### config.mk
export PLATFORM = asap7
export DESIGN_NAME = mem_access_unit
export DESIGN_NICKNAME = d
export VERILOG_FILES = /design/src/rtl/mem_access_unit_pkg.sv /design/src/rtl/mem_access_unit_byte_lane.sv /design/src/rtl/mem_access_unit.sv
export SDC_FILE = /design/constraint.sdc
export NUM_CORES = 1
export LEC_CHECK = 0
export BUFFER_PORTS_ARGS = -buffer_cell BUFx2_ASAP7_75t_R
export CAP_MARGIN = 25
export CORE_AREA = 2.5 2.5 18.7 18.9
export CORNER = WC
export CTS_CLUSTER_DIAMETER = 5
export DETAILED_ROUTE_END_ITERATION = 8
export DIE_AREA = 0 0 21.2 21.4
export PLACE_DENSITY = 0.62
export SKIP_CTS_REPAIR_TIMING = 1
export SLEW_MARGIN = 10
export SYNTH_ARGS = -nofsm -noshare
export SYNTH_HDL_FRONTEND = slang
export SYNTH_HIERARCHICAL = 1
export SYNTH_MINIMUM_KEEP_SIZE = 0
export SYNTH_SLANG_ARGS = --single-unit
### constraint.sdc
# times in ps, capacitances in fF
create_clock -name clk -period 1750 [get_ports clk]
set_input_delay 262.5 -clock clk [delete_from_list [all_inputs] [get_ports clk]]
set_output_delay 262.5 -clock clk [all_outputs]
set_load 0.5 [all_outputs]
### src/rtl/mem_access_unit_pkg.sv
// Shared types and constants for the memory access unit: FSM encoding,
// byte-enable patterns and the timeout counter sizing helper.
package mem_access_unit_pkg;

    typedef enum logic [1:0] {
        IDLE  = 2'd0,
        REQ   = 2'd1,
        DONE  = 2'd2,
        ABORT = 2'd3
    } state_e;

    localparam logic [3:0] BE_WORD  = 4'hF;
    localparam logic [3:0] BE_BYTE0 = 4'h1;

    localparam int unsigned TIMEOUT_DEFAULT = 15;

    // Counter must be able to hold the value TIMEOUT itself.
    function automatic int unsigned cnt_width(input int unsigned timeout);
        return $clog2(timeout + 1);
    endfunction

endpackage

### src/rtl/mem_access_unit_byte_lane.sv
// Byte lane steering for a 32-bit, four-lane bus: write replication,
// byte-enable generation and read lane extraction with zero-extension.
module byte_lane_unit
    import mem_access_unit_pkg::*;
(
    input  logic [1:0]  addr_lo_i,
    input  logic        byte_i,
    input  logic [31:0] wdata_i,
    input  logic [31:0] rdata_i,
    output logic [3:0]  be_o,
    output logic [31:0] wdata_o,
    output logic [31:0] rdata_o
);

    always_comb begin
        be_o    = BE_WORD;
        wdata_o = wdata_i;
        rdata_o = rdata_i;
        if (byte_i) begin
            be_o    = BE_BYTE0 << addr_lo_i;
            wdata_o = {4{wdata_i[7:0]}};
            rdata_o = {24'b0, rdata_i[{addr_lo_i, 3'b000} +: 8]};
        end
    end

endmodule

### src/rtl/mem_access_unit.sv
// Single-transaction memory access engine: req/ack handshake with a bounded
// wait-state timeout, misalignment abort and zero-extended byte reads.
module mem_access_unit
    import mem_access_unit_pkg::*;
#(
    parameter int unsigned ADDR_W  = 32,
    parameter int unsigned DATA_W  = 32,
    parameter int unsigned TIMEOUT = TIMEOUT_DEFAULT
) (
    input  logic              clk,
    input  logic              rst,
    input  logic [ADDR_W-1:0] in_address,
    input  logic              start,
    input  logic              write,
    input  logic              byte_access,
    input  logic [DATA_W-1:0] in_wdata,
    output logic              busy,
    output logic              done,
    output logic              abort,
    output logic [DATA_W-1:0] out_rdata,
    output logic [ADDR_W-1:0] mem_addr,
    output logic              mem_req,
    output logic              mem_we,
    output logic [3:0]        mem_be,
    output logic [DATA_W-1:0] mem_wdata,
    input  logic [DATA_W-1:0] mem_rdata,
    input  logic              mem_ack
);

    localparam int unsigned CNT_W = cnt_width(TIMEOUT);

    state_e              state_q, state_d;
    logic [CNT_W-1:0]    cnt_q, cnt_d;
    logic [ADDR_W-1:0]   addr_q, addr_d;
    logic                we_q, we_d;
    logic                byte_q, byte_d;
    logic [DATA_W-1:0]   wdata_q, wdata_d;
    logic [DATA_W-1:0]   rdata_q, rdata_d;
    logic                busy_q, busy_d;
    logic                done_q, done_d;
    logic                abort_q, abort_d;
    logic                req_q, req_d;

    logic [3:0]          lane_be;
    logic [DATA_W-1:0]   lane_wdata;
    logic [DATA_W-1:0]   lane_rdata;

    byte_lane_unit u_byte_lane (
        .addr_lo_i (addr_q[1:0]),
        .byte_i    (byte_q),
        .wdata_i   (wdata_q),
        .rdata_i   (mem_rdata),
        .be_o      (lane_be),
        .wdata_o   (lane_wdata),
        .rdata_o   (lane_rdata)
    );

    always_comb begin
        state_d = state_q;
        cnt_d   = cnt_q;
        addr_d  = addr_q;
        we_d    = we_q;
        byte_d  = byte_q;
        wdata_d = wdata_q;
        rdata_d = rdata_q;
        unique case (state_q)
            IDLE: begin
                if (start) begin
                    addr_d  = in_address;
                    we_d    = write;
                    byte_d  = byte_access;
                    wdata_d = in_wdata;
                    cnt_d   = '0;
                    state_d = (!byte_access && in_address[1:0] != 2'b00) ? ABORT : REQ;
                end
            end
            REQ: begin
                // An ack in the expiry cycle still completes the access.
                if (mem_ack) begin
                    state_d = DONE;
                    if (!we_q) rdata_d = lane_rdata;
                end else begin
                    cnt_d = cnt_q + CNT_W'(1);
                    if (cnt_d == CNT_W'(TIMEOUT)) state_d = ABORT;
                end
            end
            DONE:  state_d = IDLE;
            ABORT: state_d = IDLE;
        endcase
        busy_d  = (state_d != IDLE);
        req_d   = (state_d == REQ);
        done_d  = (state_d == DONE);
        abort_d = (state_d == ABORT);
    end

    always_ff @(posedge clk or posedge rst) begin
        if (rst) begin
            state_q <= IDLE;
            cnt_q   <= '0;
            addr_q  <= '0;
            we_q    <= 1'b0;
            byte_q  <= 1'b0;
            wdata_q <= '0;
            rdata_q <= '0;
            busy_q  <= 1'b0;
            done_q  <= 1'b0;
            abort_q <= 1'b0;
            req_q   <= 1'b0;
        end else begin
            state_q <= state_d;
            cnt_q   <= cnt_d;
            addr_q  <= addr_d;
            we_q    <= we_d;
            byte_q  <= byte_d;
            wdata_q <= wdata_d;
            rdata_q <= rdata_d;
            busy_q  <= busy_d;
            done_q  <= done_d;
            abort_q <= abort_d;
            req_q   <= req_d;
        end
    end

    assign busy      = busy_q;
    assign done      = done_q;
    assign abort     = abort_q;
    assign out_rdata = rdata_q;
    assign mem_addr  = addr_q;
    assign mem_req   = req_q;
    // Bus qualifiers are only driven while a request is outstanding.
    assign mem_we    = req_q & we_q;
    assign mem_be    = req_q ? lane_be : 4'b0000;
    assign mem_wdata = req_q ? lane_wdata : '0;

endmodule

==> results of run 1 <==
-- placed cells by master (no fill, tap or decap), drive strengths merged, types with 3 or more instances in the layout --
master	count
BUF	227
INV	165
DFFASRHQN	108
TIEHI	108
AND2	70
OR2	69
OA21	69
AO21	37
AND5	35
AOI21	32
NAND2	17
OA211	8
OAI22	7
NOR2	4
AND3	3
-- cell families after synthesis --
kind of cell | synth area share (%)
AND/OR/NAND/NOR | 21.5
other | 0.0487
buffers and inverters | 14.1
flip-flops | 45.6
AO/OA/AOI/OAI | 18.7
-- per-stage QoR --
stage	utilization [%]	instance area, sq um	total power, mW	hold slack, ps
5_1_grt	42.2	110	0.324	85.8
2_1_floorplan	-	94.4	0.242	81.2
3_5_place_dp	41.4	108	0.280	84.6
6_report	42.2	110	0.307	82.4
3_3_place_gp	41.4	108	0.280	84.4
4_1_cts	42.2	110	0.312	84.1
-- power breakdown --
part	total (mW)	internal (mW)	switching, mW	leakage (nW)
Clock	0.0323	0.0122	0.0201	31.0
Sequential	0.113	0.0990	0.0133	283
Combinational	0.163	0.0851	0.0767	746
-- state kept, by name, summed over array words and instances (netlist names), 2 cells and up --
signal,count
state_q,2
mem_addr,32
out_rdata,32
cnt_q,4
wdata_q,32
-- metal layers --
layer	part of all wire (%)	up-vias
M5	6.3	2
M1	-	2596
M7	0	-
M6	0	0
M4	15	115
M2	37	3583
M3	41	460
-- cells in the mapped netlist --
master	count
INVx1	156
DFFASRHQNx1	108
AND2x2	70
OA21x2	69
OR2x2	69
BUFx2	38
AO21x1	37
AND5x1	35
AOI21x1	32
NAND2x1	17
BUFx6f	11
OA211x2	8
OAI22x1	7
BUFx3	6
INVx2	4
NOR2x1	4
BUFx4f	3
AND3x1	2
AO31x2	2
OR4x1	2
OR5x1	2
AND3x2	1
AO211x2	1
AO33x2	1
BUFx12f	1
INVx3	1
NAND3x2	1
NOR3x1	1
OR3x1	1
TIEHIx1	1
-- worst reg2reg max path, stage by stage (launching register included) --
cell and delay, ps:
DFFASRHQNx1 106, BUFx2 107, NAND3x2 136, BUFx2 131, OR2x2 82, OA21x2 32
-- cell type report --
| cell class | instances | area, sq um |
|---|---|---|
| inverters | 161 | 7.19 |
| clock inverters | 5 | 0.714 |
| well taps | 120 | 3.50 |
| repair buffers | 216 | 15.8 |
| flip-flops and latches | 108 | 40.9 |
| multi-input cells | 362 | 36.1 |
| fillers | 1477 | 151 |
| clock buffers | 11 | 1.30 |
| tie cells | 108 | 4.72 |
-- how the worst max path moves through the flow --
stage,slack (ps),endpoint
2_1_floorplan,979,abort$_DFF_PP0_
3_3_place_gp,1004,abort$_DFF_PP0_
3_5_place_dp,1001,abort$_DFF_PP0_
4_1_cts,971,mem_be[0]
5_1_grt,950,mem_be[0]
6_report,977,mem_be[0]
==> results.yml, run 1 <==
worst_setup_path:
  critical_path.startpoint_type: "flop"
  path_delay_family: "buffers and inverters"
  arrival_ps: 510
  startpoint: "mem_addr[1]$_DFFE_PP0P_"
  required_ps: 1488
  worstPathMaxFanout: 27
  worstReg2RegEnd: "wdata_q[27]$_DFFE_PP0P_"
  r2r_cells: 5
  r2r-start: "state_q[1]$_DFF_PP0_"
  crit_path_end_kind: "output pin"
  crit_slowest_cell: "OA21x2"
  max_stage_delay_ps: 101
  cp.depth: 6
  crit_type: "reg -> out"
  path_buf_inv: 4
  path_cells: "INVx1 -> BUFx2 -> OA21x2 -> INVx1 -> AND2x2 -> BUFx2"
  ff2ff_setup_slack_ps: 1130
pwr:
  p_leak_nw: 1060
  power_density_mw_per_mm2: 2790
  peakVddDrop_mv: 0.838
floorplanning:
  die-area_sq_um: 454
  die_y_microns: 21.4
  die_w_microns: 21.2
  start_util_pct: 34.3
  core_area_sq_um: 262
  ios: 207
  num_rows: 60
route:
  wl_m4_microns: 381
  drt_iter0_drc: 88
  wl_m3_mm: 1.03
  wl_mm: 2.50
  vias: 6756
  drtAntennaViolNets: 0
  wl_m2_microns: 930
  vias_per_cell: 6.19
  wl_per_cell_microns: 2.29
  first_pass_iters: 6
  drc: 0
timing:
  setup_ws_ps: 977
  worst_slew_pin_slew_ps: 250
  skew_ps: 7.03
  slew_headroom_pct: 21.8
  fin_crit_sh_pct: 44.2
  finalSetupViolCount: 0
  finalSetupTns_ps: 0
  rsz0062_at_grt: "no"
  slew_violations: 0
  hold_viol: 0
  clock.fmax_mhz: 1290
  post-route-min-period_ps: 773
placement:
  portBuffers: 206
  pre_cts_slack_ps: 1001
  dp.final_hpwl_mm: 1.91
  place.gp.congestion: 0.527
  dp.cells: 1075
clocking:
  htreeDepth: 3
  cts_tree: "built"
  cts_buffer_depth: 2
  clk_pin_slew_worst_paths_ps: 48
  clk_latency_ps: 99
  cts_made_buffers: 9
  cts_root_buf: "BUFx4"
  numClockSinks: 108
global_route:
  grt_pass1_wl_mm: 3.67
  m4_usage_pct: 4.72
  grt_pass1_vias: 6107
  use_m3_pct: 11.2
  grt-busiest-layer: "M2"
  grt_max_degree: 65
  overflow: 0
  globalRoutem2Util_pct: 13.6
  track_usage_pct: 6.48
logic_synthesis:
  yosys-top-cells-area: "DFFASRHQNx1 (46%), OA21x2 (7.8%), INVx1 (7.6%), AND2x2 (6.8%), OR2x2 (6.7%)"
  yosysTopAreaCellShare_pct: 45.6
  ys_ff_latch: 108
  synthCells: 691
  synth_seq_area_share_pct: 45.6
  syn_area_sq_um: 89.8
  yosys_warnings: 33
  syn_avg_cell_area_sq_um: 0.130
  yosys.area.top_type: "DFFASRHQNx1"
  ys_types: 30
run:
  maxCapViolCount: 0
cells_and_area:
  antennaDiodeCount: 0
  nets: 1068
  drive_gt1_share_pct: 47.5
  syn_to_final_growth_pct: 22.8
  layout.cells.non_filler: 1091
worst_hold_path:
  min_to: "out_rdata[7]$_DFFE_PP0P_"
  worstHoldStart: "out_rdata[7]$_DFFE_PP0P_"
  hold_path_depth: 1
  min_path_type: "reg -> reg"
outcome:
  status: "finished clean"
No activity file was read; power rests on OpenSTA's default activity.
==> run 2: changes to the inputs <==
--- a/config.mk
+++ b/config.mk
@@ -12,7 +12,7 @@
 export CTS_CLUSTER_DIAMETER = 5
 export DETAILED_ROUTE_END_ITERATION = 8
 export DIE_AREA = 0 0 21.2 21.4
-export PLACE_DENSITY = 0.62
+export PLACE_DENSITY = 0.64
 export SKIP_CTS_REPAIR_TIMING = 1
 export SLEW_MARGIN = 10
 export SYNTH_ARGS = -nofsm -noshare
==> constraint.sdc (replaced) <==
# times in ps, capacitances in fF
create_clock -name clk -period 620 [get_ports clk]
set_input_delay 93 -clock clk [delete_from_list [all_inputs] [get_ports clk]]
set_output_delay 93 -clock clk [all_outputs]
set_load 0.5 [all_outputs]
==> results.yml, run 2 (synthesis gave the netlist of run 1 again) <==
timing:
  worst_slew_pin_slew_ps: 226
  slew_headroom_pct: 29.5
  slew_violations: 0
  setup_ws_ps: 40.2
  finalSetupTns_ps: 0
  post-route-min-period_ps: 580
  skew_ps: 8.25
  rsz0062_at_grt: "no"
  fin_crit_sh_pct: 93.5
  hold_viol: 0
  clock.fmax_mhz: 1720
  finalSetupViolCount: 0
cells_and_area:
  layout_commonest_cell: "BUFx2"
  nets: 1074
  syn_to_final_growth_pct: 24.0
  area.sequential_sq_um: 40.9
  layout_common_cells: "BUFx2 (216), INVx1 (154), DFFASRHQNx1 (108), TIEHIx1 (108), AND2x2 (70)"
  drive_gt1_share_pct: 47.8
  antennaDiodeCount: 0
  fill_cells: 1412
  multiInputGateArea_sq_um: 36.1
outcome:
  status: "finished clean"
floorplanning:
  die_y_microns: 21.4
  die-area_sq_um: 454
  core_area_sq_um: 262
  die_w_microns: 21.2
  start_util_pct: 34.3
  num_rows: 60
  ios: 207
global_route:
  grt_max_degree: 69
  grt_pass1_wl_mm: 3.73
  overflow: 0
  grt_pass1_vias: 6246
  track_usage_pct: 6.62
clocking:
  cts_buffer_depth: 2
  numClockSinks: 108
  cts_made_buffers: 9
  cts_tree: "built"
  cts_root_buf: "BUFx4"
  clk_pin_slew_worst_paths_ps: 56
  htreeDepth: 3
  clk_latency_ps: 102
worst_setup_path:
  crit_type: "reg -> out"
  ff2ff_setup_slack_ps: 115
  r2r-start: "byte_q$_DFFE_PP0P_"
  worstPathMaxFanout: 43
  critical_path.startpoint_type: "flop"
  path_cells: "INVx1 -> INVx3 -> AO21x1 -> AND2x2 -> BUFx2"
  arrival_ps: 487
  crit_path_end_kind: "output pin"
  worstReg2RegEnd: "out_rdata[7]$_DFFE_PP0P_"
  crit_slowest_cell: "DFFASRHQNx1"
  r2r_cells: 7
  cp.depth: 5
  path_delay_family: "buffers and inverters"
  max_stage_delay_ps: 96
  path_buf_inv: 3
  required_ps: 527
route:
  first_pass_iters: 3
  wl_mm: 2.55
  drt_iter0_drc: 165
  wl_per_cell_microns: 2.32
  drc: 0
  vias_per_cell: 6.17
  drtAntennaViolNets: 0
  vias: 6766
placement:
  pre_cts_slack_ps: 109
  place.gp.congestion: 0.520
  portBuffers: 206
  dp.final_hpwl_mm: 1.95
pwr:
  swShare_pct: 36.7
  combPwrFrac_pct: 53.0
  p_leak_nw: 1080
  internal_power_uw: 549
  pwr-share-clk_pct: 10.4
  switching_power_uw: 319
  p_seq_share_pct: 36.6
  peakVddDrop_mv: 2.16
  power_density_mw_per_mm2: 7810
run:
  maxCapViolCount: 0
worst_hold_path:
  min_path_type: "in -> async"
run 2: worst max-delay path by stage:
stage | from | to | slack [ps]
final | byte_q$_DFFE_PP0P_ | mem_wdata[19] | 40
after global routing | byte_q$_DFFE_PP0P_ | mem_wdata[14] | 11
after detailed placement | byte_q$_DFFE_PP0P_ | out_rdata[7]$_DFFE_PP0P_ | 109
after global placement | byte_q$_DFFE_PP0P_ | out_rdata[7]$_DFFE_PP0P_ | 122
after CTS | byte_q$_DFFE_PP0P_ | mem_wdata[14] | 17
after floorplan | rst | abort$_DFF_PP0_ | 19
run 2: power groups by stage:
stage	logic [mW]	registers, mW	clock network (mW)
floorplan	0.363	0.319	0
global placement	0.466	0.323	0
detailed placement	0.467	0.324	0
CTS	0.469	0.318	0.0930
global route	0.494	0.323	0.0978
finish	0.461	0.318	0.0906
run 2: worst register-to-register path, stage delays in order, from the launching register on:
cell and delay, ps:
DFFASRHQNx1 96, INVx1 68, INVx3 88, OR4x1 94, OA211x2 56, INVx1 14, AND5x1 63, AOI21x1 18
run 2: per-layer routing:
metal  global-route usage (%)  wire length (microns)  vias to the layer above  share of wire, %
M3                       11.7                   1060                      415                42
M1                          -                      -                     2607                 -
M6                          0                      0                        0                 0
M7                          0                      0                        -                 0
M4                       4.27                    370                      109                15
M5                       2.99                    160                        2               6.3
M2                       13.8                    957                     3633                38
run 2: layout make-up:
class                           count  area share (%)
Sequential cell                   108            36.8
Timing Repair Buffer              222            15.1
Multi-Input combinational cell    362            32.5
Clock buffer                        9           0.825
Clock inverter                      7           0.917
Inverter                          161            6.47
Tap cell                          120            3.14
Tie cell                          108            4.25
run 2: through the flow:
step	power (mW)	hold WS (ps)	cell area, sq um	util (%)	std cells
global placement	0.789	83.8	109	41.5	1078
finish	0.869	16.3	111	42.5	1097
floorplan	0.682	81.2	94.4	-	798
global route	0.914	4.18	111	42.5	1097
CTS	0.880	30.8	111	42.3	1094
detailed placement	0.791	84.8	109	41.5	1078
==> run 3: changes to the inputs <==
--- a/config.mk
+++ b/config.mk
@@ -7,16 +7,14 @@
 export LEC_CHECK = 0
 export BUFFER_PORTS_ARGS = -buffer_cell BUFx2_ASAP7_75t_R
 export CAP_MARGIN = 25
-export CORE_AREA = 2.5 2.5 18.7 18.9
+export CORE_AREA = 2.5 2.5 17.6 17.8
 export CORNER = WC
 export CTS_CLUSTER_DIAMETER = 5
 export DETAILED_ROUTE_END_ITERATION = 8
-export DIE_AREA = 0 0 21.2 21.4
-export PLACE_DENSITY = 0.64
+export DIE_AREA = 0 0 20.1 20.3
+export PLACE_DENSITY = 0.65
 export SKIP_CTS_REPAIR_TIMING = 1
 export SLEW_MARGIN = 10
 export SYNTH_ARGS = -nofsm -noshare
 export SYNTH_HDL_FRONTEND = slang
-export SYNTH_HIERARCHICAL = 1
-export SYNTH_MINIMUM_KEEP_SIZE = 0
 export SYNTH_SLANG_ARGS = --single-unit
==> results.yml, run 3 <==
outcome:
  status: "finished clean"
clocking:
  numClockSinks: 108
  cts_tree: "built"
  htreeDepth: 3
  cts_root_buf: "BUFx4"
  cts_made_buffers: 9
  clk_pin_slew_worst_paths_ps: 46
  cts_buffer_depth: 2
  clk_latency_ps: 98
worst_setup_path:
  arrival_ps: 450
  ff2ff_setup_slack_ps: 129
  critical_path.startpoint_type: "flop"
  worstReg2RegEnd: "mem_addr[12]$_DFFE_PP0P_"
  crit_type: "reg -> out"
  required_ps: 527
  worstPathMaxFanout: 17
  startpoint: "mem_req$_DFF_PP0_"
  crit_path_end_kind: "output pin"
  r2r-start: "state_q[0]$_DFF_PP0_"
  r2r_cells: 4
global_route:
  grt_pass1_vias: 5399
  grt_pass1_wl_mm: 3.28
  grt_max_degree: 67
  overflow: 0
  track_usage_pct: 6.53
timing:
  fin_crit_sh_pct: 87.6
  clock.fmax_mhz: 1840
  hold_viol: 0
  post-route-min-period_ps: 543
  finalSetupViolCount: 0
  skew_ps: 7.34
  slew_violations: 0
  rsz0062_at_grt: "no"
  slew_headroom_pct: 20.6
  worst_slew_pin_slew_ps: 254
  finalSetupTns_ps: 0
logic_synthesis:
  yosysMostFrequentCell: "DFFASRHQNx1"
  yosysTopAreaCellShare_pct: 52.4
  yosys-top-cells-area: "DFFASRHQNx1 (52%), AO21x1 (11%), OA21x2 (8.9%), INVx1 (4.3%), AOI21x1 (3.6%)"
  synth_ff_type: "DFFASRHQNx1"
  ys_types: 26
  syn_avg_cell_area_sq_um: 0.145
  synth_seq_area_share_pct: 52.4
  synthCells: 537
  yosys.area.top_type: "DFFASRHQNx1"
  synth_common_cells: "DFFASRHQNx1 (108), AO21x1 (95), INVx1 (77), OA21x2 (68), NAND2x1 (32)"
  ys_ff_latch: 108
  yosys_warnings: 1
  syn_area_sq_um: 78.1
  ys_async_sr_fraction_pct: 100
route:
  vias: 6137
  first_pass_iters: 4
  drc: 0
  wl_mm: 2.28
  vias_per_cell: 6.50
  wl_per_cell_microns: 2.41
  drtAntennaViolNets: 0
  drt_iter0_drc: 156
pwr:
  p_leak_nw: 945
  peakVddDrop_mv: 2.56
  power_density_mw_per_mm2: 7850
floorplanning:
  die-area_sq_um: 408
  die_w_microns: 20.1
  num_rows: 55
  die_y_microns: 20.3
  core_area_sq_um: 223
  start_util_pct: 35.0
  ios: 207
placement:
  portBuffers: 206
  dp.final_hpwl_mm: 1.80
  placed_cell_area_sq_um: 98.1
  dp.cells: 929
  place.gp.congestion: 0.566
cells_and_area:
  antennaDiodeCount: 0
  nets: 932
  layout_commonest_cell: "BUFx2"
  layout_common_cells: "BUFx2 (215), DFFASRHQNx1 (108), TIEHIx1 (108)"
  fill_cells: 1203
  drive_gt1_share_pct: 41.0
  syn_to_final_growth_pct: 27.7
  fin_area_sq_um: 99.7
  layout.cells.non_filler: 944
worst_hold_path:
  min_to: "wdata_q[19]$_DFFE_PP0P_"
  worstHoldStart: "in_wdata[19]"
  hold_path_depth: 2
  min_path_type: "in -> reg"
run:
  maxCapViolCount: 0
-- run 3: metrics by stage --
stage	hold WS (ps)	power, mW	util (%)	setup WS [ps]
2_1_floorplan	98.4	0.595	-	18.5
3_3_place_gp	102	0.704	44.0	142
3_5_place_dp	103	0.707	44.0	138
4_1_cts	15.0	0.790	44.7	61.4
5_1_grt	9.50	0.819	44.7	39.7
6_report	20.5	0.782	44.7	76.8
-- run 3: layout make-up --
| type | instances | area (sq um) | share of cell area, % |
|---|---|---|---|
| Tie cell | 108 | 4.72 | 4.74 |
| Sequential cell | 108 | 40.9 | 41.1 |
| Inverter | 79 | 3.53 | 3.54 |
| Clock inverter | 3 | 0.248 | 0.249 |
| Timing Repair Buffer | 219 | 16.2 | 16.3 |
| Multi-Input combinational cell | 305 | 29.5 | 29.6 |
| Clock buffer | 12 | 1.37 | 1.37 |
| Tap cell | 110 | 3.21 | 3.22 |
-- run 3: kinds of logic (layout without fill, tap and decap cells) --
| group | count (synthesis) | count (layout) | synth area share [%] |
|---|---|---|---|
| AOI/OAI and AO/OA | 208 | 208 | 26.6 |
| xor gates and xnor gates | 1 | 1 | 0.205 |
| buffers and inverters | 123 | 313 | 9.78 |
| DFF | 108 | 108 | 52.4 |
| other | 1 | 108 | 0.0560 |
| and+or+nand+nor | 96 | 96 | 10.9 |
-- run 3: report_power, final --
group          internal [mW]  switching, mW  leakage, nW  total [mW]
combinational          0.205          0.177          651       0.383
clock                 0.0332         0.0521         27.2      0.0853
sequential             0.264         0.0504          267       0.314
total                  0.502          0.280          945       0.782
-- run 3: worst max-delay path by stage --
stage / cells after the start / end / slack (ps)
final: 3 / mem_be[2] / 77
after global routing: 3 / mem_be[3] / 40
after CTS: 3 / mem_be[3] / 61
after detailed placement: 4 / mem_addr[29]$_DFFE_PP0P_ / 138
after global placement: 4 / wdata_q[7]$_DFFE_PP0P_ / 142
after floorplan: 1 / abort$_DFF_PP0_ / 19
-- run 3: per-layer routing --
| metal | up-vias | wire length, microns | track usage, % |
|---|---|---|---|
| M7 | - | 0 | 0 |
| M6 | 0 | 0 | 0 |
| M5 | 0 | 191 | 3.57 |
| M4 | 109 | 342 | 4.64 |
| M3 | 411 | 896 | 10.5 |
| M2 | 3384 | 848 | 13.9 |
| M1 | 2233 | - | - |
-- run 3: critical path, stage by stage, from the launching register on --
cell	delay (ps)
DFFASRHQNx1	195
INVx1	74
AND2x2	53
BUFx2	29
